This run uses the IHP SG13G2 PDK with a modified .lib file. The gates' delay, capacitance and power values were changed, so the results differ from those of the original IHP SG13G2. The other PDK files (.lef, .gds, wire RC) are unchanged.

File: config.mk
export PLATFORM = ihp-sg13g2
export DESIGN_NAME = mul_eight_seq
export DESIGN_NICKNAME = d
export VERILOG_FILES = /design/src/rtl/mul_eight_seq_pkg.sv /design/src/rtl/mul_eight_seq_add_eight.sv /design/src/rtl/mul_eight_seq.sv
export SDC_FILE = /design/constraint.sdc
export NUM_CORES = 1
export LEC_CHECK = 0
export BUFFER_PORTS_ARGS = -buffer_cell sg13g2_buf_2
export CAP_MARGIN = 20
export CORE_UTILIZATION = 52
export CTS_CLUSTER_SIZE = 8
export DETAILED_ROUTE_END_ITERATION = 8
export LIB_FILES = /design/modified/sg13g2_stdcell_typ_1p20V_25C.lib
export PLACE_DENSITY = 0.78
export SLEW_MARGIN = 10
export SYNTH_ARGS = -nofsm -noshare
export SYNTH_HDL_FRONTEND = slang
export SYNTH_SLANG_ARGS = --single-unit
File: constraint.sdc
create_clock -name clk -period 0.98 [get_ports clk]
set_input_delay 0.147 -clock clk [delete_from_list [all_inputs] [get_ports clk]]
set_output_delay 0.147 -clock clk [all_outputs]
set_load 0.005 [all_outputs]
File: src/rtl/mul_eight_seq_pkg.sv
// rtl/mul_eight_seq_pkg.sv - shared constants for the sequential 8x8 multiplier
package mul_eight_seq_pkg;

    // FSM encoding kept as plain 2-bit constants so older tools and netlists line up
    localparam logic [1:0] IDLE = 2'd0;
    localparam logic [1:0] RUN  = 2'd1;
    localparam logic [1:0] DONE = 2'd2;

    // One adder pass per multiplier bit
    localparam int MUL_ITERS = 8;

    // Value of the 3-bit iteration counter during the final pass
    localparam logic [2:0] LAST_COUNT = 3'(MUL_ITERS - 1);

endpackage

File: src/rtl/mul_eight_seq_add_eight.sv
// rtl/mul_eight_seq_add_eight.sv - 8-bit ripple-carry adder (addEight) used per iteration
module mul_eight_seq_add_eight (
    input  logic [7:0] i_din0,
    input  logic [7:0] i_din1,
    input  logic       i_enable,
    output logic [7:0] o_sum,
    output logic       o_cout
);

    logic [8:0] w_carry;
    logic [7:0] w_sum;

    assign w_carry[0] = 1'b0;

    // Full-adder chain, carry rippling from bit 0 upward
    genvar g;
    generate
        for (g = 0; g < 8; g++) begin : g_fa
            assign w_sum[g]       = i_din0[g] ^ i_din1[g] ^ w_carry[g];
            assign w_carry[g + 1] = (i_din0[g] & i_din1[g]) |
                                    (i_din0[g] & w_carry[g]) |
                                    (i_din1[g] & w_carry[g]);
        end
    endgenerate

    // A disabled adder presents all-zero outputs
    assign o_sum  = i_enable ? w_sum : 8'h00;
    assign o_cout = i_enable & w_carry[8];

endmodule

File: src/rtl/mul_eight_seq.sv
// rtl/mul_eight_seq.sv - sequential 8x8 unsigned shift-and-add multiplier
module mul_eight_seq
    import mul_eight_seq_pkg::*;
(
    input  logic        clk,
    input  logic        rst_n,
    input  logic        start,
    input  logic [7:0]  opA,
    input  logic [7:0]  opB,
    output logic        busy,
    output logic        done,
    output logic [15:0] product,
    output logic        zero
);

    logic [1:0]  r_state;
    logic [7:0]  r_hi;
    logic [7:0]  r_lo;
    logic [7:0]  r_mcand;
    logic [2:0]  r_count;
    logic        r_busy;
    logic        r_done;
    logic [15:0] r_product;
    logic        r_zero;

    logic [7:0]  w_addend;
    logic [7:0]  w_sum;
    logic        w_cout;
    logic [7:0]  w_next_hi;
    logic [7:0]  w_next_lo;

    // Add the multiplicand only when the current multiplier bit is set
    assign w_addend = r_lo[0] ? r_mcand : 8'h00;

    mul_eight_seq_add_eight u_add_eight (
        .i_din0   (r_hi),
        .i_din1   (w_addend),
        .i_enable (1'b1),
        .o_sum    (w_sum),
        .o_cout   (w_cout)
    );

    // The carry-out becomes the new top bit of the shifted partial product
    assign w_next_hi = {w_cout, w_sum[7:1]};
    assign w_next_lo = {w_sum[0], r_lo[7:1]};

    // Control FSM plus the hi/lo shift register and the published result
    always_ff @(posedge clk or negedge rst_n) begin
        if (!rst_n) begin
            r_state   <= IDLE;
            r_hi      <= 8'h00;
            r_lo      <= 8'h00;
            r_mcand   <= 8'h00;
            r_count   <= 3'd0;
            r_busy    <= 1'b0;
            r_done    <= 1'b0;
            r_product <= 16'h0000;
            r_zero    <= 1'b1;
        end else begin
            case (r_state)
                IDLE, DONE: begin
                    if (start) begin
                        r_mcand <= opA;
                        r_lo    <= opB;
                        r_hi    <= 8'h00;
                        r_count <= 3'd0;
                        r_state <= RUN;
                        r_busy  <= 1'b1;
                    end else begin
                        r_state <= IDLE;
                        r_busy  <= 1'b0;
                    end
                    r_done <= 1'b0;
                end
                RUN: begin
                    r_hi    <= w_next_hi;
                    r_lo    <= w_next_lo;
                    r_count <= r_count + 3'd1;
                    if (r_count == LAST_COUNT) begin
                        r_state   <= DONE;
                        r_busy    <= 1'b0;
                        r_done    <= 1'b1;
                        r_product <= {w_next_hi, w_next_lo};
                        r_zero    <= ({w_next_hi, w_next_lo} == 16'h0000);
                    end
                end
                default: begin
                    r_state <= IDLE;
                    r_busy  <= 1'b0;
                    r_done  <= 1'b0;
                end
            endcase
        end
    end

    assign busy    = r_busy;
    assign done    = r_done;
    assign product = r_product;
    assign zero    = r_zero;

endmodule

File: ihp-sg13g2_excerpts/config.mk
# From ihp-sg13g2/config.mk (excerpt)
# The design's config.mk overrides what is set with ?=.
export DONT_USE_CELLS += \
sg13g2_lgcp_1 \
sg13g2_sighold \
sg13g2_slgcp_1 \
sg13g2_dfrbp_2
export IO_PLACER_V ?= Metal2
export IO_PLACER_H ?= Metal3
export CORE_MARGIN ?= 17.5
export PLACE_DENSITY ?= 0.65
export MIN_ROUTING_LAYER    ?= Metal2
export MAX_ROUTING_LAYER    ?= Metal5
File: ihp-sg13g2_excerpts/tech.lef
# From ihp-sg13g2/lef/sg13g2_tech.lef (excerpt)
LAYER Metal2
  TYPE ROUTING ;
  DIRECTION VERTICAL ;
  PITCH 0.48 ;
  WIDTH 0.20 ;
END Metal2
LAYER Metal3
  TYPE ROUTING ;
  DIRECTION HORIZONTAL ;
  PITCH 0.42 ;
  WIDTH 0.20 ;
END Metal3
LAYER Metal4
  TYPE ROUTING ;
  DIRECTION VERTICAL ;
  PITCH 0.48 ;
  WIDTH 0.20 ;
END Metal4
LAYER Metal5
  TYPE ROUTING ;
  DIRECTION HORIZONTAL ;
  PITCH 0.42 ;
  WIDTH 0.20 ;
END Metal5
# From ihp-sg13g2/lef/sg13g2_stdcell.lef (excerpt)
SITE CoreSite
  CLASS CORE ;
  SIZE 0.48 BY 3.78 ;
END CoreSite
File: ihp-sg13g2_excerpts/setRC.tcl
# From ihp-sg13g2/setRC.tcl (excerpt)
# Resistance in kohm and capacitance in pF, per um of wire. Final timing uses extracted values instead.
set_layer_rc -layer Metal2 -resistance 2.53519E-03 -capacitance 1.69121E-04
set_layer_rc -layer Metal3 -resistance 1.54329E-03 -capacitance 1.82832E-04
set_layer_rc -layer Metal4 -resistance 6.31424E-04 -capacitance 1.66454E-04
set_layer_rc -layer Metal5 -resistance 6.84051E-04 -capacitance 8.57431E-05
set_wire_rc -signal -resistance 2.07259E-03 -capacitance 1.73072E-04
set_wire_rc -clock -resistance 2.48603E-03 -capacitance 1.44812E-04
File: ihp-sg13g2_excerpts/modified/cells.lib
/* Modified .lib (not the original IHP SG13G2 values) */
/* An excerpt, not the whole library; the values are the modified ones that the flow read. Cells:
   for some kinds of gate, the type with the most instances after synthesis of the first run. It
   also covers part of the worst setup path after synthesis of the first run. Some of that path's
   arcs have their delay table, with only the index points near the path's slews and loads. Where
   several tables fit an arc's edges, the slowest sets its delay; tables that set no delay on this
   path are left out. The other tables are samples, cut to their first index points. Everything else
   is left out. */
/* /design/modified/sg13g2_stdcell_typ_1p20V_25C.lib (modified) */
library (sg13g2_stdcell_typ_1p20V_25C) {
  delay_model : table_lookup;
  capacitive_load_unit (1,pf);
  leakage_power_unit : "1pW";
  time_unit : "1ns";
  voltage_unit : "1V";
  nom_voltage : 1.2;
  power_lut_template (POWER_7x7ds1) {
    variable_1 : input_transition_time;
    variable_2 : total_output_net_capacitance;
  }
  lu_table_template (TIMING_DELAY_7x7ds1) {
    variable_1 : input_net_transition;
    variable_2 : total_output_net_capacitance;
  }
  power_lut_template (passive_POWER_7x1ds1) {
    variable_1 : input_transition_time;
  }
  cell (sg13g2_a21oi_1) {
    area : 9.072;
    cell_leakage_power : 100.74;
    pin (Y) {
      direction : "output";
      function : "!((A1*A2)+B1)";
    }
    pin (A1) {
      direction : "input";
      capacitance : 0.00304406;
    }
    pin (A2) {
      direction : "input";
      capacitance : 0.00307998;
    }
    pin (B1) {
      direction : "input";
      capacitance : 0.00290707;
    }
  }
  cell (sg13g2_a221oi_1) {
    area : 14.5152;
    pin (Y) {
      direction : "output";
      function : "!((A1*A2)+(B1*B2)+C1)";
      timing () {
        related_pin : "A1";
        timing_sense : negative_unate;
        timing_type : combinational;
        when : "(A2 * B1 * !B2 * !C1)";
        cell_rise (TIMING_DELAY_7x7ds1) {
          index_1 ("0.0186, 0.0966");
          index_2 ("0.001, 0.0234, 0.039");
          values ( \
            "0.0651419, 0.187483, 0.271402", \
            "0.0824336, 0.206058, 0.290185" \
          );
        }
      }
    }
    pin (A1) {
      direction : "input";
      capacitance : 0.00299622;
    }
    pin (A2) {
      direction : "input";
      capacitance : 0.00303249;
    }
    pin (B1) {
      direction : "input";
      capacitance : 0.00295378;
    }
    pin (B2) {
      direction : "input";
      capacitance : 0.0030508;
    }
    pin (C1) {
      direction : "input";
      capacitance : 0.00288446;
    }
  }
  cell (sg13g2_and2_1) {
    area : 9.072;
    cell_leakage_power : 104.584;
    pin (X) {
      direction : "output";
      function : "(A*B)";
      timing () {
        related_pin : "B";
        timing_sense : positive_unate;
        timing_type : combinational;
        cell_rise (TIMING_DELAY_7x7ds1) {
          index_1 ("0.0186, 0.0966");
          index_2 ("0.001, 0.0234");
          values ( \
            "0.0382668, 0.0754418", \
            "0.0549623, 0.0925636" \
          );
        }
      }
    }
    pin (A) {
      direction : "input";
      capacitance : 0.00272054;
    }
    pin (B) {
      direction : "input";
      capacitance : 0.00271365;
    }
  }
  cell (sg13g2_buf_4) {
    area : 14.5152;
    cell_leakage_power : 161.93;
    pin (X) {
      direction : "output";
      function : "A";
      timing () {
        related_pin : "A";
        timing_sense : positive_unate;
        timing_type : combinational;
        cell_rise (TIMING_DELAY_7x7ds1) {
          index_1 ("0.0186, 0.0966, 0.174");
          index_2 ("0.001, 0.0936, 0.156");
          values ( \
            "0.047478, 0.0981362, 0.127631", \
            "0.0754165, 0.126867, 0.156208", \
            "0.0951862, 0.148294, 0.177522" \
          );
        }
      }
    }
    pin (A) {
      direction : "input";
      capacitance : 0.0039613;
    }
  }
  cell (sg13g2_dfrbpq_1) {
    area : 48.9888;
    cell_leakage_power : 316.52;
    pin (Q) {
      direction : "output";
      function : "IQ";
      timing () {
        related_pin : "CLK";
        timing_sense : non_unate;
        timing_type : rising_edge;
        cell_rise (TIMING_DELAY_7x7ds1) {
          index_1 ("0.0186, 0.0966");
          index_2 ("0.001, 0.0234");
          values ( \
            "0.121923, 0.172814", \
            "0.151229, 0.202568" \
          );
        }
      }
    }
    pin (CLK) {
      direction : "input";
      capacitance : 0.00340671;
      internal_power () {
        rise_power (passive_POWER_7x1ds1) {
          index_1 ("0.0186, 0.0966");
          values ( \
            "0.0101631, 0.00980766" \
          );
        }
      }
    }
    pin (D) {
      direction : "input";
      capacitance : 0.00174613;
    }
    pin (RESET_B) {
      direction : "input";
      capacitance : 0.00625659;
    }
    ff (IQ,IQN) {
      clear : "RESET_B'";
      clocked_on : "CLK";
      next_state : "D";
    }
  }
  cell (sg13g2_inv_1) {
    area : 5.4432;
    cell_leakage_power : 59.223;
    pin (Y) {
      direction : "output";
      function : "!(A)";
      timing () {
        related_pin : "A";
        timing_sense : negative_unate;
        timing_type : combinational;
        cell_rise (TIMING_DELAY_7x7ds1) {
          index_1 ("0.0186, 0.0966");
          index_2 ("0.001, 0.0234");
          values ( \
            "0.0148066, 0.0611258", \
            "0.02868, 0.0917129" \
          );
        }
      }
    }
    pin (A) {
      direction : "input";
      capacitance : 0.0029248;
    }
  }
  cell (sg13g2_mux2_1) {
    area : 18.144;
    cell_leakage_power : 258.656;
    pin (X) {
      direction : "output";
      function : "(!S*A0)+(S*A1)";
      timing () {
        related_pin : "S";
        timing_sense : negative_unate;
        timing_type : combinational;
        when : "(A0 * !A1)";
        cell_fall (TIMING_DELAY_7x7ds1) {
          index_1 ("0.0966, 0.174");
          index_2 ("0.001, 0.0234");
          values ( \
            "0.132434, 0.183258", \
            "0.148815, 0.199548" \
          );
        }
      }
      internal_power () {
        related_pin : "S";
        rise_power (POWER_7x7ds1) {
          index_1 ("0.0186, 0.0966");
          index_2 ("0.001, 0.0234, 0.039");
          values ( \
            "0.00689835, 0.0071876, 0.0072085", \
            "0.00682893, 0.00710351, 0.0071479" \
          );
        }
      }
    }
    pin (A0) {
      direction : "input";
      capacitance : 0.00375374;
    }
    pin (A1) {
      direction : "input";
      capacitance : 0.00389422;
    }
    pin (S) {
      direction : "input";
      capacitance : 0.00681792;
    }
  }
  cell (sg13g2_nand2_1) {
    area : 7.2576;
    cell_leakage_power : 52.8096;
    pin (Y) {
      direction : "output";
      function : "!(A*B)";
      timing () {
        related_pin : "A";
        timing_sense : negative_unate;
        timing_type : combinational;
        cell_rise (TIMING_DELAY_7x7ds1) {
          index_1 ("0.0186, 0.0966, 0.174");
          index_2 ("0.001, 0.0234");
          values ( \
            "0.0140852, 0.0538534", \
            "0.0270975, 0.0802981", \
            "0.0335912, 0.101251" \
          );
        }
      }
    }
    pin (A) {
      direction : "input";
      capacitance : 0.00294365;
    }
    pin (B) {
      direction : "input";
      capacitance : 0.00303768;
    }
  }
  cell (sg13g2_nor2_1) {
    area : 7.2576;
    cell_leakage_power : 72.9727;
    pin (Y) {
      direction : "output";
      function : "!(A+B)";
    }
    pin (A) {
      direction : "input";
      capacitance : 0.00440899;
    }
    pin (B) {
      direction : "input";
      capacitance : 0.00423264;
    }
  }
  cell (sg13g2_nor4_2) {
    area : 21.7728;
    pin (Y) {
      direction : "output";
      function : "!(A+B+C+D)";
      timing () {
        related_pin : "B";
        timing_sense : negative_unate;
        timing_type : combinational;
        cell_rise (TIMING_DELAY_7x7ds1) {
          index_1 ("0.0186, 0.0966");
          index_2 ("0.001, 0.0468");
          values ( \
            "0.0798015, 0.285907", \
            "0.098829, 0.305931" \
          );
        }
      }
    }
    pin (A) {
      direction : "input";
      capacitance : 0.00835038;
    }
    pin (B) {
      direction : "input";
      capacitance : 0.00828988;
    }
    pin (C) {
      direction : "input";
      capacitance : 0.00822449;
    }
    pin (D) {
      direction : "input";
      capacitance : 0.00802426;
    }
  }
  cell (sg13g2_o21ai_1) {
    area : 9.072;
    cell_leakage_power : 63.32;
    pin (Y) {
      direction : "output";
      function : "!((A1+A2)*B1)";
      timing () {
        related_pin : "A1";
        timing_sense : negative_unate;
        timing_type : combinational;
        cell_fall (TIMING_DELAY_7x7ds1) {
          index_1 ("0.0186, 0.0966, 0.174");
          index_2 ("0.001, 0.0234");
          values ( \
            "0.0310496, 0.0947273", \
            "0.0490522, 0.118292", \
            "0.0602236, 0.13822" \
          );
        }
      }
      internal_power () {
        related_pin : "B1";
        rise_power (POWER_7x7ds1) {
          index_1 ("0.0186, 0.0966, 0.174");
          index_2 ("0.001, 0.0234, 0.039");
          values ( \
            "0.00158805, 0.00206962, 0.00206247", \
            "0.00144423, 0.0018483, 0.00188484", \
            "0.00158327, 0.00171265, 0.00184052" \
          );
        }
      }
    }
    pin (A1) {
      direction : "input";
      capacitance : 0.0043493;
    }
    pin (A2) {
      direction : "input";
      capacitance : 0.00430937;
    }
    pin (B1) {
      direction : "input";
      capacitance : 0.00414042;
    }
  }
  cell (sg13g2_or3_1) {
    area : 12.7008;
    cell_leakage_power : 119.485;
    pin (X) {
      direction : "output";
      function : "(A+B+C)";
      timing () {
        related_pin : "C";
        timing_sense : positive_unate;
        timing_type : combinational;
        cell_fall (TIMING_DELAY_7x7ds1) {
          index_1 ("0.0186, 0.0966, 0.174");
          index_2 ("0.001, 0.0234");
          values ( \
            "0.08448, 0.14052", \
            "0.105979, 0.162507", \
            "0.123274, 0.180782" \
          );
        }
      }
    }
    pin (A) {
      direction : "input";
      capacitance : 0.00274988;
    }
    pin (B) {
      direction : "input";
      capacitance : 0.00267929;
    }
    pin (C) {
      direction : "input";
      capacitance : 0.00254726;
    }
  }
  cell (sg13g2_xnor2_1) {
    area : 14.5152;
    cell_leakage_power : 134.389;
    pin (Y) {
      direction : "output";
      function : "!(A^B)";
      timing () {
        related_pin : "A";
        timing_sense : non_unate;
        timing_type : combinational;
        cell_rise (TIMING_DELAY_7x7ds1) {
          index_1 ("0.0186, 0.0966");
          index_2 ("0.001, 0.0234");
          values ( \
            "0.0391652, 0.134219", \
            "0.0589952, 0.15738" \
          );
        }
      }
    }
    pin (A) {
      direction : "input";
      capacitance : 0.00781429;
    }
    pin (B) {
      direction : "input";
      capacitance : 0.00707275;
    }
  }
}
Results with the modified .lib:
The excerpt's cells in the synthesized netlist of the first run
Instances and area
  dfrbpq_1: count 46, total area 2253.5 sq um
  o21ai_1: count 36, total area 326.6 sq um
  nand2_1: count 36, total area 261.3 sq um
  mux2_1: count 15, total area 272.2 sq um
  nor2_1: count 15, total area 108.9 sq um
  a21oi_1: count 14, total area 127.0 sq um
  inv_1: count 10, total area 54.4 sq um
  buf_4: count 7, total area 101.6 sq um
  and2_1: count 7, total area 63.5 sq um
  a221oi_1: count 5, total area 72.6 sq um
  xnor2_1: count 3, total area 43.5 sq um
  or3_1: count 2, total area 25.4 sq um
  nor4_2: count 1, total area 21.8 sq um
  other types (22): count 76, total area 805.5 sq um
  total: count 273, total area 4537.7 sq um

Slew, load and delay along the worst setup path after synthesis of the first run
Ideal clock, no wire load.
Start of the path
  path kind: reg2reg
  launch clock arrival: 0.0000 ns
Arc by arc
  dfrbpq_1: pins CLK -> Q, transitions rise -> rise, input slew 0.0000 ns, load capacitance 0.0231 pF, cell delay 0.1650 ns
  a21o_2: pins A2 -> X, transitions rise -> rise, input slew 0.0795 ns, load capacitance 0.0118 pF, cell delay 0.0823 ns
  and2_1: pins B -> X, transitions rise -> rise, input slew 0.0261 ns, load capacitance 0.0144 pF, cell delay 0.0621 ns
  o21ai_1: pins A1 -> Y, transitions rise -> fall, input slew 0.0386 ns, load capacitance 0.0030 pF, cell delay 0.0415 ns
  a221oi_1: pins A1 -> Y, transitions fall -> rise, input slew 0.0269 ns, load capacitance 0.0114 pF, cell delay 0.1240 ns
  mux2_1: pins S -> X, transitions rise -> fall, input slew 0.1283 ns, load capacitance 0.0124 pF, cell delay 0.1651 ns
  nor4_2: pins B -> Y, transitions fall -> rise, input slew 0.0477 ns, load capacitance 0.0032 pF, cell delay 0.0968 ns
  a22oi_1: pins B1 -> Y, transitions rise -> fall, input slew 0.0694 ns, load capacitance 0.0024 pF, cell delay 0.0382 ns
  or3_1: pins C -> X, transitions fall -> fall, input slew 0.0302 ns, load capacitance 0.0018 pF, cell delay 0.0896 ns
End of the path
  arrival time: 0.8647 ns
  required time: 0.8873 ns
  path slack: 0.0226 ns

Results with the modified .lib:
==> results_dict.tcl, run 1 <==
set metrics [dict create \
    status "finished, violations left" \
    violations "setup timing" \
    via_count 2209 \
    synthTopCellsByCount "dfrbpq_1, nand2_1, o21ai_1" \
    clkSinkCount 46 \
    finalCritPeriodShare_pct 102 \
    cp.required_ps 1040 \
    cts_tree "done" \
    numCtsBuffers 9 \
    setup_ws_ps -21.2 \
    layout-drive-gt1-share_pct 19.4 \
    grt_pass1_vias 2248 \
    max_cap_viol_count 0 \
    htreeDepth 3 \
    clkLatencyLatePin_ps 150 \
    synth_seq_cells 46 \
    dr.first_iter.drc_count 241 \
    yosys_warnings 1 \
    crit_path_end_kind "flip-flop" \
    setup_viol 1 \
    clock.fmax_ghz 0.999 \
    cp_max_fo 6 \
    routed_wl_um 8430 \
    place_congestion 0.475 \
    drv_fanout 0 \
    total_power_mw 6.85 \
    rsz0062_at_grt "yes" \
    min_period_ps 1000 \
    hold_path.class "in2reg" \
    dpl.hpwl_um 6530 \
    ant_nets 0 \
    die_x_um 128 \
    io_pins 38 \
    wire_per_inst_um 23.4 \
    startpoint_type "flip-flop" \
    synthCells 273 \
    cts_buffer_depth 2 \
    cts_root_buffer "buf_4" \
    path_cells "a21o_2 -> a221oi_1 -> o21ai_1 -> a21oi_1 -> nor3_2 -> nor4_2 -> a22oi_1 -> or3_1" \
    postCtsHoldBufs 0 \
    portBuffers 37 \
    firstDrtPassIters 4 \
    worstMarginPinSlew_ps 176 \
    grt_start_max_net_pins 9 \
    area_delta_synth_final_pct 16.2 \
    drc 0 \
    skew_ps 3.26 \
    cellLeakagePower_nw 173 \
    grt_pass1_wl_um 13800 \
    ir_worst_vdd_v 0.00896 \
    path_clk_slew_ps 30 \
    hold_viol 0 \
    viasPerCell 6.14 \
    ys.flop_type "dfrbpq_1" \
    dieHeight_um 128 \
    synth.most_common_cell "dfrbpq_1" \
    cp.arrival_ps 1060 \
    synth_nets 292 \
    die-area_mm2 0.0165 \
    core_area_mm2 0.00845 \
    start_util_pct 53.7 \
    crit_type "reg2reg" \
    ys_seq_area_share_pct 49.7 \
    cellPowerDensity_mw_per_mm2 1300 \
    grt_usage_pct 7.50 \
    maxSlewHeadroom_pct 93.0 \
    fill_cells 456 \
    final_max_slew_viol_count 0 \
    antenna_found_initial 0 \
    num_rows 24 \
    seqCellArea_mm2 0.00226 \
    critical_path.max_stage_delay_ps 150 \
    postSynthAreaPerCell_um2 16.6 \
    synth_top_area_share_pct 49.7 \
    tapCellCount 0 \
    cp_top_family "compound AO/OA/AOI/OAI gates" \
    synth_largest_area_cell "dfrbpq_1" \
    tns_ps -21.2 \
    synthTopCellsByArea "dfrbpq_1, o21ai_1, mux2_1, nand2_1, a21oi_1" \
    diodes 0 \
    synthDistinctLibCells 35 \
    path_buf_inv 0 \
    cp_slowest_cell "dfrbpq_2" \
    synth.cell_area_mm2 0.00454 \
    multi_input_area_mm2 0.00203 \
    grt-ovfl-total 0 \
    num-nets-final 379 \
]
tightest hold or removal path, cell delays in order:
cell	delay, ps
buf_2	40
nand2_1	20
o21ai_1	20
path summary, 6_finish.rpt:
| path | startpoint | to | slack, ps | depth (start not counted) |
|---|---|---|---|---|
| max in group asynchronous | rst_n | product[11]$_DFFE_PN0P_ | 550 | 3 |
| hold / removal | opA[4] | r_mcand[4]$_DFFE_PN0P_ | 110 | 3 |
| min in group asynchronous | rst_n | product[4]$_DFFE_PN0P_ | 170 | 1 |
| setup reg to reg | r_mcand[0]$_DFFE_PN0P_ | zero$_DFFE_PN1P_ | -20 | 8 |
| setup / recovery | r_mcand[0]$_DFFE_PN0P_ | zero$_DFFE_PN1P_ | -20 | 8 |
| hold reg to reg | product[12]$_DFFE_PN0P_ | product[12]$_DFFE_PN0P_ | 210 | 2 |
final cells by class:
type | count | area share, %
Timing Repair Buffer | 93 | 14.4
Clock buffer | 11 | 3.03
Sequential cell | 46 | 42.9
Multi-Input combinational cell | 199 | 38.5
Inverter | 11 | 1.17
flip-flops by register name, summed over array words and instances, names as in the netlist:
signal / flops
product: 16
r_hi: 8
r_count: 3
zero: 1
busy: 1
r_mcand: 8
r_lo: 8
done: 1
stage by stage:
step / area [um2] / utilization (%) / setup slack [ps] / cells / hold WS (ps)
after global placement: 5050 / 59.7 / 33.6 / 343 / 200
after global routing: 5270 / 62.4 / -67.7 / 360 / 93.8
after detailed placement: 5050 / 59.7 / 0.524 / 343 / 203
final: 5270 / 62.4 / -21.2 / 360 / 109
after floorplan: 4540 / - / 22.6 / 273 / 199
after CTS: 5210 / 61.7 / 4.20 / 354 / 98.5
cell families (layout without fill, tap and decap cells):
| family | count (synthesis) | in the layout | synth area share (%) |
|---|---|---|---|
| XOR/XNOR | 6 | 6 | 1.92 |
| flip-flops | 46 | 46 | 49.7 |
| multiplexers | 15 | 15 | 6.00 |
| buffers and inverters | 28 | 115 | 5.76 |
| AO/OA/AOI/OAI | 65 | 65 | 14.3 |
| AND/OR/NAND/NOR | 113 | 113 | 22.4 |
report_power, final:
| part | switching (mW) | total, mW | internal [mW] |
|---|---|---|---|
| Sequential | 0.430 | 3.79 | 3.36 |
| Clock | 0.448 | 0.713 | 0.265 |
| Combinational | 1.52 | 2.35 | 0.826 |
| Total | 2.40 | 6.85 | 4.45 |
placed cells by master, fill, tap and decap left out:
cell type	count
a21o_1	6
a21o_2	1
a21oi_1	14
a221oi_1	5
a22oi_1	3
and2_1	5
and2_2	2
and3_1	5
and4_1	1
and4_2	1
buf_1	50
buf_2	42
buf_4	12
dfrbpq_1	40
dfrbpq_2	6
inv_1	10
inv_2	1
mux2_1	15
nand2_1	35
nand2_2	1
nand2b_1	4
nand3_1	12
nand4_1	7
nor2_1	15
nor2b_1	7
nor2b_2	1
nor3_1	7
nor3_2	1
nor4_1	3
nor4_2	1
o21ai_1	36
or2_1	2
or2_2	1
or3_1	2
xnor2_1	3
xor2_1	3
layer usage:
| metal | wire [um] | part of all wire [%] | vias up | GRT usage (%) |
|---|---|---|---|---|
| Metal4 | 280 | 3.3 | 0 | 0 |
| Metal2 | 4550 | 54 | 980 | 19.6 |
| Metal1 | - | - | 1170 | - |
| Metal5 | 0 | 0 | - | 0 |
| Metal3 | 3600 | 43 | 59 | 11.4 |
repair_timing:
action	4_1_cts	5_1_grt
pin swaps	1	16
endpoints found under the setup margin	1	10
setup buffers	0	6
gates resized for setup	2	7
Note: power is estimated with default switching activity, not from simulation.
==> inputs of run 2 (changes only) <==
Settings changed: CTS_BUF_LIST set to sg13g2_buf_16.
Results with the modified .lib:
==> results_dict.tcl, run 2 (synthesis results as in run 1) <==
set metrics [dict create \
    clock.fmax_ghz 1.01 \
    dpl.hpwl_um 6530 \
    ant_nets 0 \
    die_x_um 128 \
    cp.arrival_ps 1010 \
    violations "setup timing" \
    hold_viol 0 \
    setup_viol 2 \
    final_cells 359 \
    place_congestion 0.475 \
    dr.first_iter.drc_count 206 \
    ir_worst_vdd_v 0.0121 \
    status "finished, violations left" \
    grt-ovfl-total 0 \
    clkSinkCount 46 \
    startpoint_type "flip-flop" \
    dieHeight_um 128 \
    crit_type "reg2reg" \
    numCtsBuffers 9 \
    total_power_mw 7.64 \
    cellPowerDensity_mw_per_mm2 1380 \
    grt_pass1_wl_um 14200 \
    routed_wl_um 8730 \
    path_clk_slew_ps 20 \
    fill_cells 428 \
    htreeDepth 3 \
    final_cell_mix "buf_1, dfrbpq_1, buf_2" \
    final_max_slew_viol_count 0 \
    layout-drive-gt1-share_pct 18.1 \
    setup_ws_ps -14.7 \
    hold_path.class "in2reg" \
    multi_input_area_mm2 0.00203 \
    fin_hold_ws_ps 151 \
    cts_buffer_depth 2 \
    final_common_cell "buf_1" \
    cp_max_fo 6 \
    area_delta_synth_final_pct 21.8 \
    postCtsHoldBufs 0 \
    firstDrtPassIters 4 \
    core_area_mm2 0.00845 \
    grt_pass1_vias 2265 \
    maxSlewHeadroom_pct 92.9 \
    dp.cells 343 \
    cp.required_ps 1000 \
    worstMarginPinSlew_ps 178 \
    die-area_mm2 0.0165 \
    diodes 0 \
    io_pins 38 \
    cts_root_buffer "buf_16" \
    cellLeakagePower_nw 165 \
    tapCellCount 0 \
    grt_usage_pct 7.79 \
    start_util_pct 53.7 \
    seqCellArea_mm2 0.00226 \
    num-nets-final 378 \
    clkLatencyLatePin_ps 110 \
    viasPerCell 6.22 \
    max_cap_viol_count 0 \
    wire_per_inst_um 24.3 \
    rsz0062_at_grt "yes" \
    num_rows 24 \
    drv_fanout 0 \
    crit_path_end_kind "flip-flop" \
    via_count 2234 \
    pre_cts_ws_ps 0.524 \
    portBuffers 37 \
    largest_reg_flops 16 \
    cts_tree "done" \
    finalCritPeriodShare_pct 102 \
    drc 0 \
    skew_ps 0.883 \
    min_period_ps 995 \
    grt_start_max_net_pins 9 \
    antenna_found_initial 0 \
]
-- run 2: changes by cell type in the layout (fill, tap and decap cells not counted), sizes merged --
cell  before  now
buf      104  101
inv       11   13
-- run 2: final cells by class --
class | instances | share of cell area [%]
flip-flops and latches | 46 | 40.9
multi-input cells | 199 | 36.8
repair buffers | 92 | 13.6
clock buffers | 9 | 7.39
inverters | 11 | 1.12
clock inverters | 2 | 0.197
-- run 2: routing by layer --
layer   wire length, um  global-route usage (%)  part of all wire [%]  up-vias
Metal4              351                       0                   4.0        0
Metal1                -                       -                     -     1167
Metal5                0                       0                     0        -
Metal2             4720                    20.8                    54      991
Metal3             3660                    11.5                    42       76
-- run 2: final timing paths --
check	cells past startpoint	from	slack [ps]	to
max	8	r_mcand[0]$_DFFE_PN0P_	-10	zero$_DFFE_PN1P_
max reg2reg	8	r_mcand[0]$_DFFE_PN0P_	-10	zero$_DFFE_PN1P_
max in group asynchronous	3	rst_n	510	product[11]$_DFFE_PN0P_
min	3	opA[4]	150	r_mcand[4]$_DFFE_PN0P_
min in group asynchronous	1	rst_n	210	product[4]$_DFFE_PN0P_
min reg2reg	2	product[12]$_DFFE_PN0P_	200	product[12]$_DFFE_PN0P_
-- run 2: where the power goes --
group	switching, mW	internal, mW
logic	1.54	0.819
clock network	0.633	0.862
registers	0.432	3.36
-- run 2: per-stage QoR --
step / cell area [um2] / setup TNS [ps] / util [%]
final: 5520 / -19.6 / 65.4
after global routing: 5520 / -391 / 65.4
after CTS: 5470 / 0 / 64.7
after detailed placement: 5050 / 0 / 59.7
after global placement: 5050 / 0 / 59.7
after floorplan: 4540 / 0 / -
-- run 2: repair_timing --
action	in CTS	in global routing
pin swaps	1	10
setup buffers	0	5
cloned	0	0
setup endpoints to repair	2	8
resized for setup	2	4
-- run 2: critical path: stages, from the launching register on --
cell      delay (ps)
dfrbpq_2         150
a21o_2            90
a221oi_1         140
o21ai_1          130
a21oi_1           90
nor3_2            60
nor4_2           100
a22oi_1           40
or3_1             90
==> inputs of run 3 (changes only) <==
Settings changed: CORE_UTILIZATION 52 to 51, CTS_CLUSTER_DIAMETER set to 40, PLACE_DENSITY 0.78 to 0.77, SYNTH_HIERARCHICAL set to 1.
Results with the modified .lib:
==> results_dict.tcl, run 3 <==
set metrics [dict create \
    postCtsHoldBufs 0 \
    dr.first_iter.drc_count 98 \
    drc 0 \
    synthTopCellsByCount "dfrbpq_1, mux2_1, o21ai_1" \
    grt_start_max_net_pins 12 \
    grt_pass1_wl_um 12600 \
    grt_usage_pct 7.13 \
    firstDrtPassIters 5 \
    cts_root_buffer "buf_16" \
    maxSlewHeadroom_pct 92.1 \
    synth_top_area_share_pct 50.8 \
    grt_pass1_vias 2047 \
    place_area_mm2 0.00523 \
    ys.flop_type "dfrbpq_1" \
    routed_wl_um 7890 \
    num_rows 24 \
    core_area_mm2 0.00840 \
    hold_viol 0 \
    io_pins 38 \
    numCtsBuffers 9 \
    synthDistinctLibCells 29 \
    status "finished, violations left" \
    path_cells "and2_2 -> or2_1 -> a221oi_1 -> nor3_1 -> or3_1 -> a21o_1 -> nor4_2 -> nand4_1 -> mux2_2" \
    fin_hold_ws_ps 183 \
    clock.fmax_ghz 0.943 \
    synth.most_common_cell "dfrbpq_1" \
    fin_util_pct 67.9 \
    cp.required_ps 990 \
    final_cell_mix "buf_1, dfrbpq_1, buf_2" \
    metal2_length_um 4490 \
    wl_metal3_um 3280 \
    worstHoldStart "opA[6]" \
    largest_reg_flops 16 \
    ys_seq_area_share_pct 50.8 \
    portBuffers 37 \
    start_util_pct 52.8 \
    antenna_found_initial 0 \
    clkLatencyLatePin_ps 110 \
    cts_tree "done" \
    tapCellCount 0 \
    max_cap_viol_count 0 \
    rsz0062_at_grt "yes" \
    hold_depth 2 \
    hold_path.class "in2reg" \
    drv_fanout 0 \
    r2r-end "zero$_DFFE_PN1P_" \
    clkSinkCount 46 \
    wire_per_inst_um 22.3 \
    die_x_um 128 \
    num-nets-final 368 \
    postSynthAreaPerCell_um2 19.0 \
    r2r_setup_slack_ps -80 \
    synth.cell_area_mm2 0.00443 \
    viasPerCell 5.53 \
    setup_viol 1 \
    r2r-start "r_lo[0]$_DFFE_PN0P_" \
    worstMarginPinSlew_ps 197 \
    ff2ff_path_depth 9 \
    setup_ws_ps -80.0 \
    cp_max_fo 8 \
    synthCells 234 \
    diodes 0 \
    dpl.hpwl_um 6330 \
    die-area_mm2 0.0164 \
    cp.arrival_ps 1070 \
    path_clk_slew_ps 20 \
    place_congestion 0.487 \
    skew_ps 2.29 \
    synth_seq_cells 46 \
    via_count 1959 \
    startpoint_type "flip-flop" \
    final_max_slew_viol_count 0 \
    route.metal4.wl_um 126 \
    crit_path_end_kind "flip-flop" \
    min_to "r_mcand[6]$_DFFE_PN0P_" \
    violations "setup timing" \
    final_common_cell "buf_1" \
    yosys_warnings 4 \
    min_period_ps 1060 \
    layout-drive-gt1-share_pct 19.8 \
    cts_buffer_depth 2 \
    critical_path.max_stage_delay_ps 160 \
    cellLeakagePower_nw 161 \
    design_area_mm2 0.00571 \
    crit_type "reg2reg" \
    grt-ovfl-total 0 \
    synth_largest_area_cell "dfrbpq_1" \
    area_delta_synth_final_pct 28.7 \
    synthTopCellsByArea "dfrbpq_1, mux2_1, o21ai_1, mux2_2, and2_1" \
    dieHeight_um 128 \
    ir_worst_vdd_v 0.0119 \
    total_power_mw 7.51 \
    cp_slowest_cell "dfrbpq_2" \
    cellPowerDensity_mw_per_mm2 1320 \
    ant_nets 0 \
    htreeDepth 3 \
    finalCritPeriodShare_pct 108 \
]
run 3: cell types whose count changed in the layout (fill, tap and decap cells not counted), sizes merged, moves of 7 or more:
cell   before  now
mux2       15   43
nand2      36   16
and2        7   15
o21ai      36   22
tiehi       0    7
inv        13   21
nand3      12    3
buf       101  114
run 3: report_power, final:
group          internal, mW  switching, mW
clock                 0.875          0.656
sequential             3.31          0.375
combinational          1.01           1.29
run 3: what timing repair did:
item                                   in CTS  in global routing
setup buffers                               1                  2
endpoints found under the hold margin       0                  0
setup endpoints to repair                   3                  8
pin swaps                                   3                  1
resized for setup                           2                  5
run 3: layout make-up:
cell class,instances,area [um2]
clock inverter,7,38.1
tie,7,50.8
inverter,14,76.2
sequential,46,2260
timing repair buffer,105,865
multi-input combinational,166,2010
clock buffer,9,408
fill,404,2700
run 3: worst max path at each step:
stage | slack [ps] | endpoint | startpoint
2_1_floorplan | -70 | zero$_DFFE_PN1P_ | r_lo[0]$_DFFE_PN0P_
3_3_place_gp | -60 | zero$_DFFE_PN1P_ | r_lo[0]$_DFFE_PN0P_
3_5_place_dp | -90 | zero$_DFFE_PN1P_ | r_lo[0]$_DFFE_PN0P_
4_1_cts | -80 | zero$_DFFE_PN1P_ | r_lo[0]$_DFFE_PN0P_
5_1_grt | -180 | zero$_DFFE_PN1P_ | r_lo[0]$_DFFE_PN0P_
6_report | -80 | zero$_DFFE_PN1P_ | r_lo[0]$_DFFE_PN0P_
run 3: stage by stage:
stage | setup WS [ps] | setup TNS, ps | std cells
floorplan | -74.7 | -74.7 | 240
global placement | -57.1 | -57.1 | 336
detailed placement | -93.2 | -99.7 | 336
CTS | -81.8 | -81.8 | 353
global route | -184 | -402 | 354
finish | -80.0 | -80.0 | 354
run 3: cells by family after synthesis:
kind of cell	after synthesis	share of synthesized area, %
other cells	1	0.164
buf+inv	21	4.21
simple gates	75	15.2
compound gates	37	8.06
xor+xnor	11	3.60
mux	43	17.9
flops	46	50.8
run 3: routing by layer:
metal / global-route usage (%) / vias to the layer above / part of all wire, %
Metal4: 0 / 0 / 1.6
Metal2: 18.0 / 847 / 57
Metal3: 11.2 / 31 / 42
Metal5: 0 / - / 0
Metal1: - / 1081 / -
run 3: worst max-delay path: cells and delay by family (launching register included):
family / cells / cell delay, ps
AND/OR/NAND/NOR: 6 / 480
AO/OA/AOI/OAI: 2 / 230
flip-flops: 1 / 160
multiplexers: 1 / 110
